===== config.mk =====
export PLATFORM = ihp-sg13g2
export DESIGN_NAME = deser_shiftreg_flat
export DESIGN_NICKNAME = d
export VERILOG_FILES = /design/src/rtl/deser_shiftreg_if.sv /design/src/rtl/deser_shiftreg.sv /design/src/flat_wrapper.sv
export SDC_FILE = /design/constraint.sdc
export NUM_CORES = 1
export LEC_CHECK = 0
export BUFFER_PORTS_ARGS = -buffer_cell sg13g2_buf_4
export CORE_MARGIN = 20
export CORE_UTILIZATION = 50
export DETAILED_ROUTE_END_ITERATION = 8
export MAX_ROUTING_LAYER = Metal4
export PLACE_DENSITY = 0.8
export SETUP_SLACK_MARGIN = 0.05
export SYNTH_ARGS = -nofsm -noshare
export SYNTH_HDL_FRONTEND = slang
export SYNTH_SLANG_ARGS = --single-unit

===== constraint.sdc =====
create_clock -name clk -period 0.9 [get_ports clk]
set_input_delay 0.045 -clock clk [delete_from_list [all_inputs] [get_ports clk]]
set_output_delay 0.045 -clock clk [all_outputs]
set_load 0.01 [all_outputs]

===== src/rtl/deser_shiftreg_if.sv =====
// Word-side val/rdy channel of the serial receiver.
// master = receiver presenting words, slave = downstream consumer.
interface deser_shiftreg_if #(
    parameter int bitwidth = 32
);
    logic                recv_val;
    logic                recv_rdy;
    logic [bitwidth-1:0] recv_msg;

    modport master (
        output recv_val,
        output recv_msg,
        input  recv_rdy
    );

    modport slave (
        input  recv_val,
        input  recv_msg,
        output recv_rdy
    );
endinterface


===== src/rtl/deser_shiftreg.sv =====
// Serial-in, parallel-out receiver: MSB-first bits assembled into a word and offered on val/rdy.
// Optional DESER_PARITY_EN: each frame carries a trailing even-parity bit, reported on parity_err.
//
// state   | meaning
// --------+---------------------------------------------------------------
// COLLECT | accepting data bits into sreg, cnt = bits received so far
// PARITY  | all data bits in, waiting for the parity bit (parity build only)
// HOLD    | word complete, recv_val high until the consumer takes it
module deser_shiftreg #(
    parameter int bitwidth = 32
) (
    input  logic clk,
    input  logic reset,
    input  logic clr,
    input  logic in,
    input  logic shift_en,
    output logic overrun,
`ifdef DESER_PARITY_EN
    output logic parity_err,
`endif
    deser_shiftreg_if.master recv
);
    localparam int CNT_W = $clog2(bitwidth + 1);
    localparam logic [CNT_W-1:0] LAST = CNT_W'(bitwidth - 1);

    typedef enum logic [1:0] {
        COLLECT = 2'd0,
        HOLD    = 2'd1,
        PARITY  = 2'd2
    } state_t;

    state_t              state;
    logic [CNT_W-1:0]    cnt;
    logic [bitwidth-1:0] sreg;
    logic                val_q;

    assign recv.recv_val = val_q;
    assign recv.recv_msg = sreg;

    always_ff @(posedge clk or posedge reset) begin
        if (reset) begin
            state   <= COLLECT;
            cnt     <= '0;
            sreg    <= '0;
            val_q   <= 1'b0;
            overrun <= 1'b0;
`ifdef DESER_PARITY_EN
            parity_err <= 1'b0;
`endif
        end else if (clr) begin
            state   <= COLLECT;
            cnt     <= '0;
            sreg    <= '0;
            val_q   <= 1'b0;
            overrun <= 1'b0;
`ifdef DESER_PARITY_EN
            parity_err <= 1'b0;
`endif
        end else begin
            case (state)
                COLLECT: begin
                    if (shift_en) begin
                        sreg <= {sreg[bitwidth-2:0], in};
                        if (cnt == LAST) begin
                            cnt <= '0;
`ifdef DESER_PARITY_EN
                            state <= PARITY;
`else
                            state <= HOLD;
                            val_q <= 1'b1;
`endif
                        end else begin
                            cnt <= cnt + 1'b1;
                        end
                    end
                end
`ifdef DESER_PARITY_EN
                PARITY: begin
                    // parity bit is checked against the word, never shifted in
                    if (shift_en) begin
                        parity_err <= (^sreg) ^ in;
                        state      <= HOLD;
                        val_q      <= 1'b1;
                    end
                end
`endif
                HOLD: begin
                    if (recv.recv_rdy) begin
                        val_q <= 1'b0;
                        state <= COLLECT;
                        // bit arriving with the handshake starts the next word
                        if (shift_en) begin
                            sreg <= {sreg[bitwidth-2:0], in};
                            cnt  <= CNT_W'(1);
                        end
                    end else if (shift_en) begin
                        overrun <= 1'b1;
                    end
                end
                default: state <= COLLECT;
            endcase
        end
    end
endmodule


===== src/flat_wrapper.sv =====
// flat-port wrapper written by rule: the top's interface ports become plain ports
module deser_shiftreg_flat 
#(
    parameter int bitwidth = 32
)
  (clk, reset, clr, in, shift_en, overrun, recv_recv_val, recv_recv_msg, recv_recv_rdy);
  deser_shiftreg_if #(.bitwidth(bitwidth)) recv_i ();
  input  logic clk;
  input  logic reset;
  input  logic clr;
  input  logic in;
  input  logic shift_en;
  output logic overrun;
  output wire logic [$bits(recv_i.recv_val)-1:0] recv_recv_val;
  output wire logic [$bits(recv_i.recv_msg)-1:0] recv_recv_msg;
  input wire logic [$bits(recv_i.recv_rdy)-1:0] recv_recv_rdy;
  assign recv_recv_val = recv_i.recv_val;
  assign recv_recv_msg = recv_i.recv_msg;
  assign recv_i.recv_rdy = recv_recv_rdy;
  deser_shiftreg #(.bitwidth(bitwidth)) u_core (.clk(clk), .reset(reset), .clr(clr), .in(in), .shift_en(shift_en), .overrun(overrun), .recv(recv_i));
endmodule

==> summary.md, run 1 <==
| Metric | Value |
|---|---|
| Cell area after layout | `0.00449 mm2` |
| Post-layout total power | `0.00333 W` |
| Number of cells produced by synthesis | `202` |
| Cell area after placement | `0.00423 mm2` |
| Pre-CTS WS | `0.0603 ns` |
| Num Clock Sinks | `40` |
| GRT Total Usage | `0.0927` |
| I/O Buffers | `39` |
| Max-cap viol count | `0` |
| Data arrival time at the worst-slack endpoint | `0.91 ns` |
| Share of final-layout standard cells stronger than drive strength 1 | `0.241` |
| Bufs on Longest Clock Path | `2` |
| Antenna violations before repair | `0` |
| Number of ports placed on the die boundary | `40` |
| Row cnt | `21` |
| Largest fanout on the critical path | `3` |
| Cell type of the slowest stage on the worst timing path | `or4_1` |
| Worst-path clk slew | `0.05 ns` |
| Number of buffers and inverters on the critical path | `1` |
| Max-fanout violation count | `0` |
| Crit end category | `register` |
| Total Neg Setup Slack | `0 ns` |
| Number of buffers created by CTS | `9` |
| Clock tree root buffer cell | `buf_4` |
| Global-route wire length before repair | `11.6 mm` |
| Floorplan core area | `0.00659 mm2` |
| Final WS setup | `0.0897 ns` |
| Overflow left after global routing | `0` |
| Pwr per Cell Area | `742 mW/mm2` |
| Signed area change from the synthesized netlist to the final layout | `28.3%` |
| Maximum vdd ir drop | `0.00673 V` |
| Mapped Avg Cell Area | `17.3 um2` |
| Avg Vias per Cell | `6.46` |
| Wire per inst | `25.3 um` |
| Nets | `290` |
| Netlist area before placement | `0.00350 mm2` |
| Largest net degree at the start of global routing | `9` |
| Remaining antenna violation count after routing | `0` |
| H-tree levels | `3` |
| Count of final hold-check violations | `0` |
| Type of the most critical hold path | `primary input to register` |
| Placed wire-length estimate | `5.28 mm` |
| Slew headroom | `0.907` |
| Worst Max-Slew Pin Slew | `0.234 ns` |
| Iteration-0 DRC Markers | `112` |
| # setup viols final | `0` |
| Final weighted congestion in routability-driven placement | `0.618` |
| Part of the cycle the worst path needs | `0.900` |
| Num tapcells | `0` |
| Slew Limit Fails | `0` |
| Start-to-end type of the worst setup path | `register to register` |
| DRC violations left | `0` |
| Top delay family on crit path | `simple AND/OR/NAND/NOR gates` |
| Starting density of the core | `0.530` |
| Count of distinct cell types in the synthesized netlist | `22` |
| Share of the yosys chip area belonging to registers | `0.560` |
| Total iterations of the first detailed-routing run | `4` |
| WP data required | `1.00 ns` |
| Number of storage elements in the synthesis netlist | `40` |
| Die ar. | `0.0153 mm2` |
| Count of yosys warnings during synthesis | `1` |
| Largest clock skew in the final design | `0.00723 ns` |
| Cells along the critical path | `buf_1 > nand3b_1 > or4_1 > o21ai_1` |
| CTS tree | `done` |
| Die extent in y | `124 um` |
| CP peak stage delay | `0.23 ns` |
| Number of global-route vias before repair | `1,820` |
| Number of fillers in the final layout | `324` |
| Skew-Pair Late Insertion Delay | `0.22 ns` |
| Result of the run | `complete, no violations` |
| Time the worst path needs with I/O delays and setup | `0.810 ns` |
| Utilization of the core after routing | `0.680` |
| Setup repair after global routing missed its margin | `true` |
| Routed Wire Length | `7.14 mm` |
| Crit path launch type | `register` |
| Number of antenna repair diodes | `0` |
| Lkg Pwr | `162 nW` |
| Synthesized net count | `208` |
| Timing-limited maximum frequency | `1230 MHz` |
| Vias | `1,821` |
| Die extent in x | `124 um` |
layout by cell type (no fill, tap or decap):
master / netlist / layout
buf_4: 3 / 50
o21ai_1: 39 / 39
buf_1: 4 / 37
a21oi_1: 36 / 36
nand3_1: 36 / 36
dfrbpq_1: 40 / 36
buf_2: 9 / 6
nand2_1: 5 / 5
buf_8: 3 / 4
dfrbpq_2: 0 / 4
nand2b_1: 3 / 3
inv_1: 4 / 3
nor2b_1: 3 / 3
nand4_1: 3 / 3
or4_1: 3 / 3
nor2_1: 3 / 3
nand3b_1: 2 / 2
inv_2: 1 / 2
a21o_1: 1 / 1
nor2b_2: 1 / 1
and2_1: 1 / 1
mux2_1: 1 / 1
or2_1: 1 / 1
dlygate4sd3_1: 0 / 1
buf_16: 0 / 1
path summary, 6_finish.rpt:
| path | from | to | slack (ns) | cells after the start |
|---|---|---|---|---|
| max in group asynchronous | reset | u_core.recv.recv_msg[11] | 0.52 | 3 |
| min reg2reg | u_core.cnt[5] | u_core.cnt[5] | 0.28 | 2 |
| max | u_core.state[0] | u_core.state[0] | 0.09 | 4 |
| max reg2reg | u_core.state[0] | u_core.state[0] | 0.09 | 4 |
| min in group asynchronous | reset | u_core.recv.recv_msg[29] | 0.07 | 2 |
| min | shift_en | u_core.recv.recv_msg[30] | 0.04 | 3 |
synthesized netlist by cell type:
cell type,n,area (um2)
buf_4,3,43.5
o21ai_1,39,354
buf_8,3,70.8
and2_1,1,9.07
buf_2,9,81.6
mux2_1,1,18.1
nand2b_1,3,27.2
nand3_1,36,327
nor2b_1,3,27.2
a21o_1,1,12.7
nand3b_1,2,25.4
a21oi_1,36,327
buf_1,4,29.0
inv_1,4,21.8
nand4_1,3,32.7
inv_2,1,7.26
nor2b_2,1,12.7
nand2_1,5,36.3
or4_1,3,43.5
dfrbpq_1,40,1960
or2_1,1,9.07
nor2_1,3,21.8
final cells by class:
class	instances	area [um2]	share of cell area
clock buffer	9	131	0.0291
timing repair buffer	90	1070	0.239
sequential	40	1970	0.439
multi-input combinational	138	1280	0.286
inverter	5	30.8	0.00688
stage by stage:
step,hold WS [ns],std cells
floorplan,0.154,202
global placement,0.224,264
detailed placement,0.230,264
CTS,0.0266,275
global route,0.0249,282
finish,0.0364,282
kinds of logic (layout without fill, tap and decap cells):
group | Yosys count | after routing | synth area share
compound gates | 76 | 76 | 0.198
mux | 1 | 1 | 0.00519
simple gates | 61 | 61 | 0.163
buf+inv | 24 | 104 | 0.0727
flops | 40 | 40 | 0.560
worst reg2reg max path, stage by stage (launching register included):
cell and delay, ns:
dfrbpq_2 0.19, buf_1 0.07, nand3b_1 0.15, or4_1 0.23, o21ai_1 0.04
per-layer routing:
| metal | track usage | vias up | wire [um] |
|---|---|---|---|
| Metal1 | - | 919 | - |
| Metal4 | 0 | 0 | 249 |
| Metal5 | - | - | 0 |
| Metal3 | 0.0948 | 50 | 2920 |
| Metal2 | 0.183 | 852 | 3970 |
timing repair:
item,4_1_cts,5_1_grt
resized for setup,0,10
setup buffers,1,7
endpoints found under the setup margin,1,30
hold buffers,1,0
hold endpoints to repair,1,0
pin swaps,0,3
state kept, by name, indices dropped and copies added, names as in the netlist:
signal,flops
u_core.cnt,6
u_core.overrun,1
u_core.recv.recv_msg,32
u_core.state,1
where the power goes:
part           internal, W  switching, W  total [W]
sequential         0.00242     0.0000110    0.00243
clock             0.000366      0.000381   0.000747
combinational    0.0000570     0.0000963   0.000153
total              0.00284      0.000488    0.00333
(Power assumes the default switching activity.)
==> inputs of run 2 (changes only) <==
CELL_PAD_IN_SITES_DETAIL_PLACEMENT = 0   (was unset)
CELL_PAD_IN_SITES_GLOBAL_PLACEMENT = 2   (was unset)
CORE_UTILIZATION = 33   (was 50)
PLACE_DENSITY = 0.79   (was 0.8)
==> run 2 against run 1 <==
Clock power increased by 0.7%. Maximum frequency increased by 0.57%. Sequential share of layout area about the same. Non-clock buffer count decreased by 7. Worst hold slack improved by 0.0046 ns. Highest routed layer unchanged. Final cell count decreased by 2.5%. Critical endpoint is now u_core.recv.recv_msg[18]. Sequential cell count unchanged. Clock skew decreased by 0.0035 ns. Largest power group unchanged. Worst setup slack improved by 0.0046 ns.
==> summary.md, run 2 (synthesized netlist as in run 1, its figures left out) <==
| Metric | Value |
|---|---|
| Routed wire length on Metal3 | `3.16 mm (was 2.92 mm)` |
| Number of cells on the worst reg-to-reg path | `5 (was 4)` |
| Routed Wire Length | `7.25 mm (was 7.14 mm)` |
| Leading cell type in the layout, fill and taps excluded | `buf_4 (unchanged)` |
| Max-fanout violation count | `0 (unchanged)` |
| Largest clock skew in the final design | `0.00376 ns (was 0.00723 ns)` |
| Count of final hold-check violations | `0 (unchanged)` |
| Sequential share of power | `0.727 (was 0.730)` |
| Pre-CTS WS | `0.0643 ns (was 0.0603 ns)` |
| Metal4 Routed Length | `73 um (was 249 um)` |
| Slew Limit Fails | `0 (unchanged)` |
| Num tapcells | `0 (unchanged)` |
| Wire per inst | `26.3 um (was 25.3 um)` |
| Global-route wire length before repair | `11.6 mm (about the same)` |
| Starting density of the core | `0.346 (was 0.530)` |
| WP data required | `0.99 ns (was 1.00 ns)` |
| Crit path launch type | `register (unchanged)` |
| Timing-limited maximum frequency | `1240 MHz (was 1230 MHz)` |
| Vias | `1,699 (was 1,821)` |
| Number of ports placed on the die boundary | `40 (unchanged)` |
| Worst Max-Slew Pin Slew | `0.238 ns (was 0.234 ns)` |
| Bufs on Longest Clock Path | `2 (unchanged)` |
| Share of final-layout standard cells stronger than drive strength 1 | `0.244 (was 0.241)` |
| Number of antenna repair diodes | `0 (unchanged)` |
| Largest fanout on the critical path | `8 (was 3)` |
| Worst-case hold path end point | `u_core.cnt[0] (was u_core.recv.recv_msg[30])` |
| Multi-input combinational cell area | `0.00128 mm2 (unchanged)` |
| Setup slack of the worst register-to-register path | `0.09 ns (about the same)` |
| Nets | `283 (was 290)` |
| Final WS setup | `0.0943 ns (was 0.0897 ns)` |
| Internal portion of total power | `0.00284 W (about the same)` |
| Worst reg2reg path startpoint | `u_core.state[0] (unchanged)` |
| Register Area | `0.00196 mm2 (was 0.00197 mm2)` |
| Antenna violations before repair | `0 (unchanged)` |
| Type of the most critical hold path | `primary input to register (unchanged)` |
| Part of the cycle the worst path needs | `0.895 (was 0.900)` |
| Metal2 wire length | `4.02 mm (was 3.97 mm)` |
| Pwr per Cell Area | `746 mW/mm2 (was 742 mW/mm2)` |
| I/O Buffers | `39 (unchanged)` |
| Max reg flops | `32 (unchanged)` |
| Lkg Pwr | `374 nW (was 162 nW)` |
| Crit end category | `register (unchanged)` |
| Skew-Pair Late Insertion Delay | `0.23 ns (was 0.22 ns)` |
| Number of buffers created by CTS | `9 (unchanged)` |
| Signed area change from the synthesized netlist to the final layout | `27.8% (was 28.3%)` |
| CTS tree | `done (unchanged)` |
| Part of the total power dissipated in the clock network | `0.226 (was 0.224)` |
| Part of the power in combinational logic | `0.048 (was 0.046)` |
| Worst-path clk slew | `0.04 ns (was 0.05 ns)` |
| Start-to-end type of the worst setup path | `register to register (unchanged)` |
| GRT Total Usage | `0.0703 (was 0.0927)` |
| Die extent in y | `143 um (was 124 um)` |
| Total iterations of the first detailed-routing run | `4 (unchanged)` |
| Maximum vdd ir drop | `0.00638 V (was 0.00673 V)` |
| Floorplan core area | `0.0101 mm2 (was 0.00659 mm2)` |
| Utilization of the core after routing | `0.443 (was 0.680)` |
| Result of the run | `complete, no violations (unchanged)` |
| Iteration-0 DRC Markers | `110 (was 112)` |
| Data arrival time at the worst-slack endpoint | `0.90 ns (was 0.91 ns)` |
| Number of fillers in the final layout | `636 (was 324)` |
| Die ar. | `0.0204 mm2 (was 0.0153 mm2)` |
| Total Neg Setup Slack | `0 ns (unchanged)` |
| Remaining antenna violation count after routing | `0 (unchanged)` |
| Final weighted congestion in routability-driven placement | `0.603 (was 0.618)` |
| Worst r2r dst | `u_core.recv.recv_msg[18] (was u_core.state[0])` |
| Switching power total | `0.000492 W (was 0.000488 W)` |
| Max-cap viol count | `0 (unchanged)` |
| Number of global-route vias before repair | `1,780 (was 1,820)` |
| Avg Vias per Cell | `6.18 (was 6.46)` |
| H-tree levels | `3 (unchanged)` |
| Overflow left after global routing | `0 (unchanged)` |
| Highest-count cells in the layout ignoring fill and taps | `buf_4, o21ai_1, dfrbpq_1 (was buf_4, o21ai_1, buf_1)` |
| Hold depth | `3 (unchanged)` |
| Placed wire-length estimate | `5.50 mm (was 5.28 mm)` |
| Time the worst path needs with I/O delays and setup | `0.806 ns (was 0.810 ns)` |
| Fraction of power spent switching nets | `0.148 (was 0.147)` |
| Clock tree root buffer cell | `buf_4 (unchanged)` |
| # setup viols final | `0 (unchanged)` |
| Die extent in x | `143 um (was 124 um)` |
| Num Clock Sinks | `40 (unchanged)` |
| Largest net degree at the start of global routing | `9 (unchanged)` |
| Row cnt | `26 (was 21)` |
| Min-Delay Startpoint | `shift_en (unchanged)` |
| DRC violations left | `0 (unchanged)` |
| Setup repair after global routing missed its margin | `true (unchanged)` |
| Slew headroom | `0.905 (was 0.907)` |
-- run 2: cell count changes in the layout (fill, tap and decap cells not counted), sizes merged --
cell  change
buf       -7
-- run 2: how the worst max path moves through the flow --
stage | from | to | slack, ns | cells after the start
after floorplan | u_core.state[0] | u_core.recv.recv_msg[3] | 0.10 | 5
after global placement | u_core.state[0] | u_core.recv.recv_msg[18] | 0.10 | 5
after detailed placement | u_core.state[0] | u_core.recv.recv_msg[12] | 0.06 | 5
after CTS | u_core.state[0] | u_core.recv.recv_msg[12] | 0.07 | 5
after global routing | u_core.state[0] | u_core.recv.recv_msg[6] | 0.03 | 5
final | u_core.state[0] | u_core.recv.recv_msg[18] | 0.09 | 5
-- run 2: worst max-delay path, cell delays in order, from the launching register on --
cell	delay [ns]
dfrbpq_2	0.20
nor2b_2	0.13
buf_8	0.11
buf_8	0.08
o21ai_1	0.06
a21oi_1	0.09
-- run 2: area by class of cell --
cell class / instances / area share
sequential: 40 / 0.439
multi-input combinational: 138 / 0.287
clock buffer: 9 / 0.0292
timing repair buffer: 83 / 0.238
inverter: 5 / 0.00690
-- run 2: power groups by stage --
stage,clock [W],sequential [W],combinational [W]
after floorplan,0,0.00245,0.0000809
after global placement,0,0.00245,0.000157
after detailed placement,0,0.00245,0.000155
after CTS,0.000778,0.00242,0.000159
after global routing,0.000845,0.00242,0.000174
final,0.000752,0.00242,0.000159
-- run 2: metal layers --
layer | global-route usage | part of all wire
Metal2 | 0.133 | 0.55
Metal3 | 0.0764 | 0.44
Metal4 | 0 | 0.010
Metal5 | - | 0
-- run 2: through the flow --
step	area [um2]	power, W	std cells	hold slack [ns]
6_report	4470	0.00333	275	0.0411
5_1_grt	4470	0.00344	275	0.0303
4_1_cts	4390	0.00336	273	0.0290
3_5_place_dp	4240	0.00261	262	0.231
3_3_place_gp	4240	0.00261	262	0.223
2_1_floorplan	3500	0.00253	202	0.154
-- run 2: what timing repair did --
item	CTS	global route
hold buffers	1	0
gates resized for setup	1	8
hold endpoints to repair	1	0
endpoints found under the setup margin	1	25
setup buffers	1	2
pin swaps	0	6
==> inputs of run 3 (changes only) <==
ABC_AREA = 1   (was unset)
BUFFER_PORTS_ARGS = -buffer_cell sg13g2_buf_2   (was -buffer_cell sg13g2_buf_4)
CORE_UTILIZATION = 32   (was 33)
PLACE_DENSITY = 0.83   (was 0.79)
==> run 3 against run 2 <==
Worst hold slack got worse by 0.0053 ns. Sequential cell count did not move. Clock skew fell by 0.00059 ns. Non-clock buffer count fell by 15. Synthesized cell count fell by 13%. Die area fell by 7.1%. Sequential power barely moved. Area after synthesis fell by 13%. Total power rose by 0.87%. Via count fell by 21%. Worst setup slack got worse by 0.037 ns. Largest power group unchanged. Highest routed layer is now Metal3.
==> summary.md, run 3 <==
| Metric | Value |
|---|---|
| Result of the run | `complete, no violations (unchanged)` |
| Slew headroom | `0.899 (was 0.905)` |
| Die extent in y | `138 um (was 143 um)` |
| Pwr per Cell Area | `896 mW/mm2 (was 746 mW/mm2)` |
| Avg Vias per Cell | `5.39 (was 6.18)` |
| Share of the synthesized area in the top cell type | `0.641 (was 0.560)` |
| Synth area leader | `dfrbpq_1 (unchanged)` |
| Number of ports placed on the die boundary | `40 (unchanged)` |
| Final Hold Slack | `0.0358 ns (was 0.0411 ns)` |
| Start-to-end type of the worst setup path | `register to register (unchanged)` |
| Nets | `256 (was 283)` |
| Synthesized net count | `182 (was 208)` |
| Cell area after layout | `0.00375 mm2 (was 0.00447 mm2)` |
| Num Clock Sinks | `40 (unchanged)` |
| Internal portion of total power | `0.00286 W (was 0.00284 W)` |
| Crit path launch type | `register (unchanged)` |
| GRT Total Usage | `0.0629 (was 0.0703)` |
| Setup slack of the worst register-to-register path | `0.06 ns (was 0.09 ns)` |
| Floorplan core area | `0.00921 mm2 (was 0.0101 mm2)` |
| Routed wire length on Metal3 | `2.77 mm (was 3.16 mm)` |
| Iteration-0 DRC Markers | `64 (was 110)` |
| Share of final-layout standard cells stronger than drive strength 1 | `0.278 (was 0.244)` |
| Metal2 wire length | `3.16 mm (was 4.02 mm)` |
| Number of gates on the worst path with buffers counted | `6 (was 5)` |
| Cell types with the largest area share after synthesis | `dfrbpq_1, o21ai_1, nand2_1 (was dfrbpq_1, o21ai_1, a21oi_1)` |
| Clock tree root buffer cell | `buf_4 (unchanged)` |
| CP peak stage delay | `0.20 ns (about the same)` |
| Count of distinct cell types in the synthesized netlist | `17 (was 22)` |
| Number of cells produced by synthesis | `176 (was 202)` |
| Final cell count without fillers | `248 (was 275)` |
| Type of the most critical hold path | `primary input to register (unchanged)` |
| Number of antenna repair diodes | `0 (unchanged)` |
| Cell area after placement | `0.00351 mm2 (was 0.00424 mm2)` |
| Most common library cells after synthesis | `dfrbpq_1, nand2_1, o21ai_1 (was dfrbpq_1, o21ai_1, a21oi_1, nand3_1, buf_2)` |
| I/O Buffers | `39 (unchanged)` |
| Part of the power in combinational logic | `0.054 (was 0.048)` |
| Leading cell type in the layout, fill and taps excluded | `buf_2 (was buf_4)` |
| Count leader, synth | `dfrbpq_1 (unchanged)` |
| Mapped Avg Cell Area | `17.4 um2 (was 17.3 um2)` |
| Share of the yosys chip area belonging to registers | `0.641 (was 0.560)` |
| Ys flop type | `dfrbpq_1 (unchanged)` |
| Number of placed instances with taps included | `230 (was 262)` |
| Largest clock skew in the final design | `0.00318 ns (was 0.00376 ns)` |
| Worst Max-Slew Pin Slew | `0.252 ns (was 0.238 ns)` |
| Row cnt | `25 (was 26)` |
| Final weighted congestion in routability-driven placement | `0.605 (was 0.603)` |
| DRC violations left | `0 (unchanged)` |
| Signed area change from the synthesized netlist to the final layout | `22.8% (was 27.8%)` |
| Worst reg2reg path startpoint | `u_core.state[0] (unchanged)` |
| Critical Path Source | `u_core.state[0] (unchanged)` |
| Crit end category | `register (unchanged)` |
| Vias | `1,336 (was 1,699)` |
| Worst path most repeated cell | `nand2_2 (was buf_8)` |
| Die extent in x | `138 um (was 143 um)` |
| Cell type of the slowest stage on the worst timing path | `dfrbpq_2 (unchanged)` |
| Timing-limited maximum frequency | `1190 MHz (was 1240 MHz)` |
| Part of the cycle the worst path needs | `0.937 (was 0.895)` |
| Number of buffers and inverters on the critical path | `1 (was 2)` |
| Overflow left after global routing | `0 (unchanged)` |
| Part of the total power dissipated in the clock network | `0.222 (was 0.226)` |
| Starting density of the core | `0.332 (was 0.346)` |
| Highest-count cells in the layout ignoring fill and taps | `buf_2, dfrbpq_1, nand2_1 (was buf_4, o21ai_1, dfrbpq_1)` |
| Number of global-route vias before repair | `1,469 (was 1,780)` |
| Max-cap viol count | `0 (unchanged)` |
| Largest net degree at the start of global routing | `9 (unchanged)` |
| Bufs on Longest Clock Path | `2 (unchanged)` |
| Lkg Pwr | `355 nW (was 374 nW)` |
| Metal4 Routed Length | `0 um (was 73 um)` |
| Num tapcells | `0 (unchanged)` |
| Total iterations of the first detailed-routing run | `2 (was 4)` |
| H-tree levels | `3 (unchanged)` |
| Number of fillers in the final layout | `597 (was 636)` |
| Wire per inst | `23.9 um (was 26.3 um)` |
| Slew Limit Fails | `0 (unchanged)` |
| Total Neg Setup Slack | `0 ns (unchanged)` |
| Setup repair after global routing missed its margin | `true (unchanged)` |
| Max reg flops | `32 (unchanged)` |
| Count of yosys warnings during synthesis | `1 (unchanged)` |
| End of the critical path | `u_core.recv.recv_msg[30] (was u_core.recv.recv_msg[18])` |
| CTS tree | `done (unchanged)` |
| Skew-Pair Late Insertion Delay | `0.22 ns (was 0.23 ns)` |
| Worst r2r dst | `u_core.recv.recv_msg[30] (was u_core.recv.recv_msg[18])` |
| Largest fanout on the critical path | `8 (unchanged)` |
| Post-layout total power | `0.00336 W (was 0.00333 W)` |
| Placed wire-length estimate | `4.52 mm (was 5.50 mm)` |
| Max-fanout violation count | `0 (unchanged)` |
| Number of storage elements in the synthesis netlist | `40 (unchanged)` |
| Netlist area before placement | `0.00306 mm2 (was 0.00350 mm2)` |
| Top delay family on crit path | `simple AND/OR/NAND/NOR gates (was flip-flops)` |
| Number of cells on the worst reg-to-reg path | `6 (was 5)` |
| Antenna violations before repair | `0 (unchanged)` |
| Die ar. | `0.0190 mm2 (was 0.0204 mm2)` |
| Global-route wire length before repair | `9.40 mm (was 11.6 mm)` |
| Uppermost layer routed | `Metal3 (was Metal4)` |
| Data arrival time at the worst-slack endpoint | `0.94 ns (was 0.90 ns)` |
| Time the worst path needs with I/O delays and setup | `0.843 ns (was 0.806 ns)` |
| Number of buffers created by CTS | `9 (unchanged)` |
| Sequential share of power | `0.724 (was 0.727)` |
| Switching power total | `0.000504 W (was 0.000492 W)` |
| Worst-path clk slew | `0.04 ns (about the same)` |
| Routed Wire Length | `5.92 mm (was 7.25 mm)` |
| Cells along the critical path | `nand2_2 > nand2_2 > nor2_2 > buf_4 > nand2_1 > o21ai_1 (was nor2b_2 > buf_8 > buf_8 > o21ai_1 > a21oi_1)` |
| Fraction of power spent switching nets | `0.150 (was 0.148)` |
| Maximum vdd ir drop | `0.00941 V (was 0.00638 V)` |
| Remaining antenna violation count after routing | `0 (unchanged)` |
| WP data required | `1.00 ns (was 0.99 ns)` |
| # setup viols final | `0 (unchanged)` |
| Count of final hold-check violations | `0 (unchanged)` |
==> run 3: layer usage <==
metal	track usage	vias up
Metal4	0	0
Metal2	0.107	595
Metal3	0.0768	0
Metal5	-	-
Metal1	-	741
==> run 3: repair_timing <==
action / in CTS / in global routing
setup endpoints to repair: 32 / 36
gates resized for setup: 6 / 3
pin swaps: 1 / 1
hold endpoints to repair: 3 / 0
hold buffers: 2 / 0
setup buffers: 1 / 6
==> run 3: power groups by stage <==
stage	Sequential [W]	Combinational [W]	Clock (W)
global route	0.00243	0.000203	0.000832
finish	0.00243	0.000181	0.000747
detailed placement	0.00246	0.000165	0
floorplan	0.00246	0.0000940	0
CTS	0.00243	0.000174	0.000772
global placement	0.00246	0.000164	0
==> run 3: logic make-up after synthesis <==
family | Yosys count | synth area share
AND/OR/NAND/NOR | 60 | 0.155
AO/OA/AOI/OAI | 42 | 0.125
flip-flops | 40 | 0.641
buffers and inverters | 34 | 0.0789
==> run 3: layout make-up <==
cell class	instances	area, um2	area share
Timing Repair Buffer	68	624	0.166
Clock buffer	9	131	0.0348
Inverter	29	171	0.0454
Multi-Input combinational cell	102	867	0.231
Sequential cell	40	1960	0.522
==> run 3: worst min-delay path by stage <==
stage,cells after the start,start,to
floorplan,1,clr,u_core.overrun
global placement,3,in,u_core.recv.recv_msg[0]
detailed placement,3,in,u_core.recv.recv_msg[0]
CTS,3,shift_en,u_core.overrun
global route,3,shift_en,u_core.overrun
finish,3,shift_en,u_core.overrun
==> run 3: stage by stage <==
| step | utilization | setup WS, ns |
|---|---|---|
| floorplan | - | 0.0523 |
| CTS | 0.402 | 0.0511 |
| global route | 0.408 | -0.00292 |
| detailed placement | 0.381 | 0.0216 |
| global placement | 0.381 | 0.0592 |
| finish | 0.408 | 0.0570 |
==> run 3: tightest hold or removal path: stages <==
cell and delay [ns]:
buf_2 0.08, nand3_1 0.05, a21oi_1 0.05
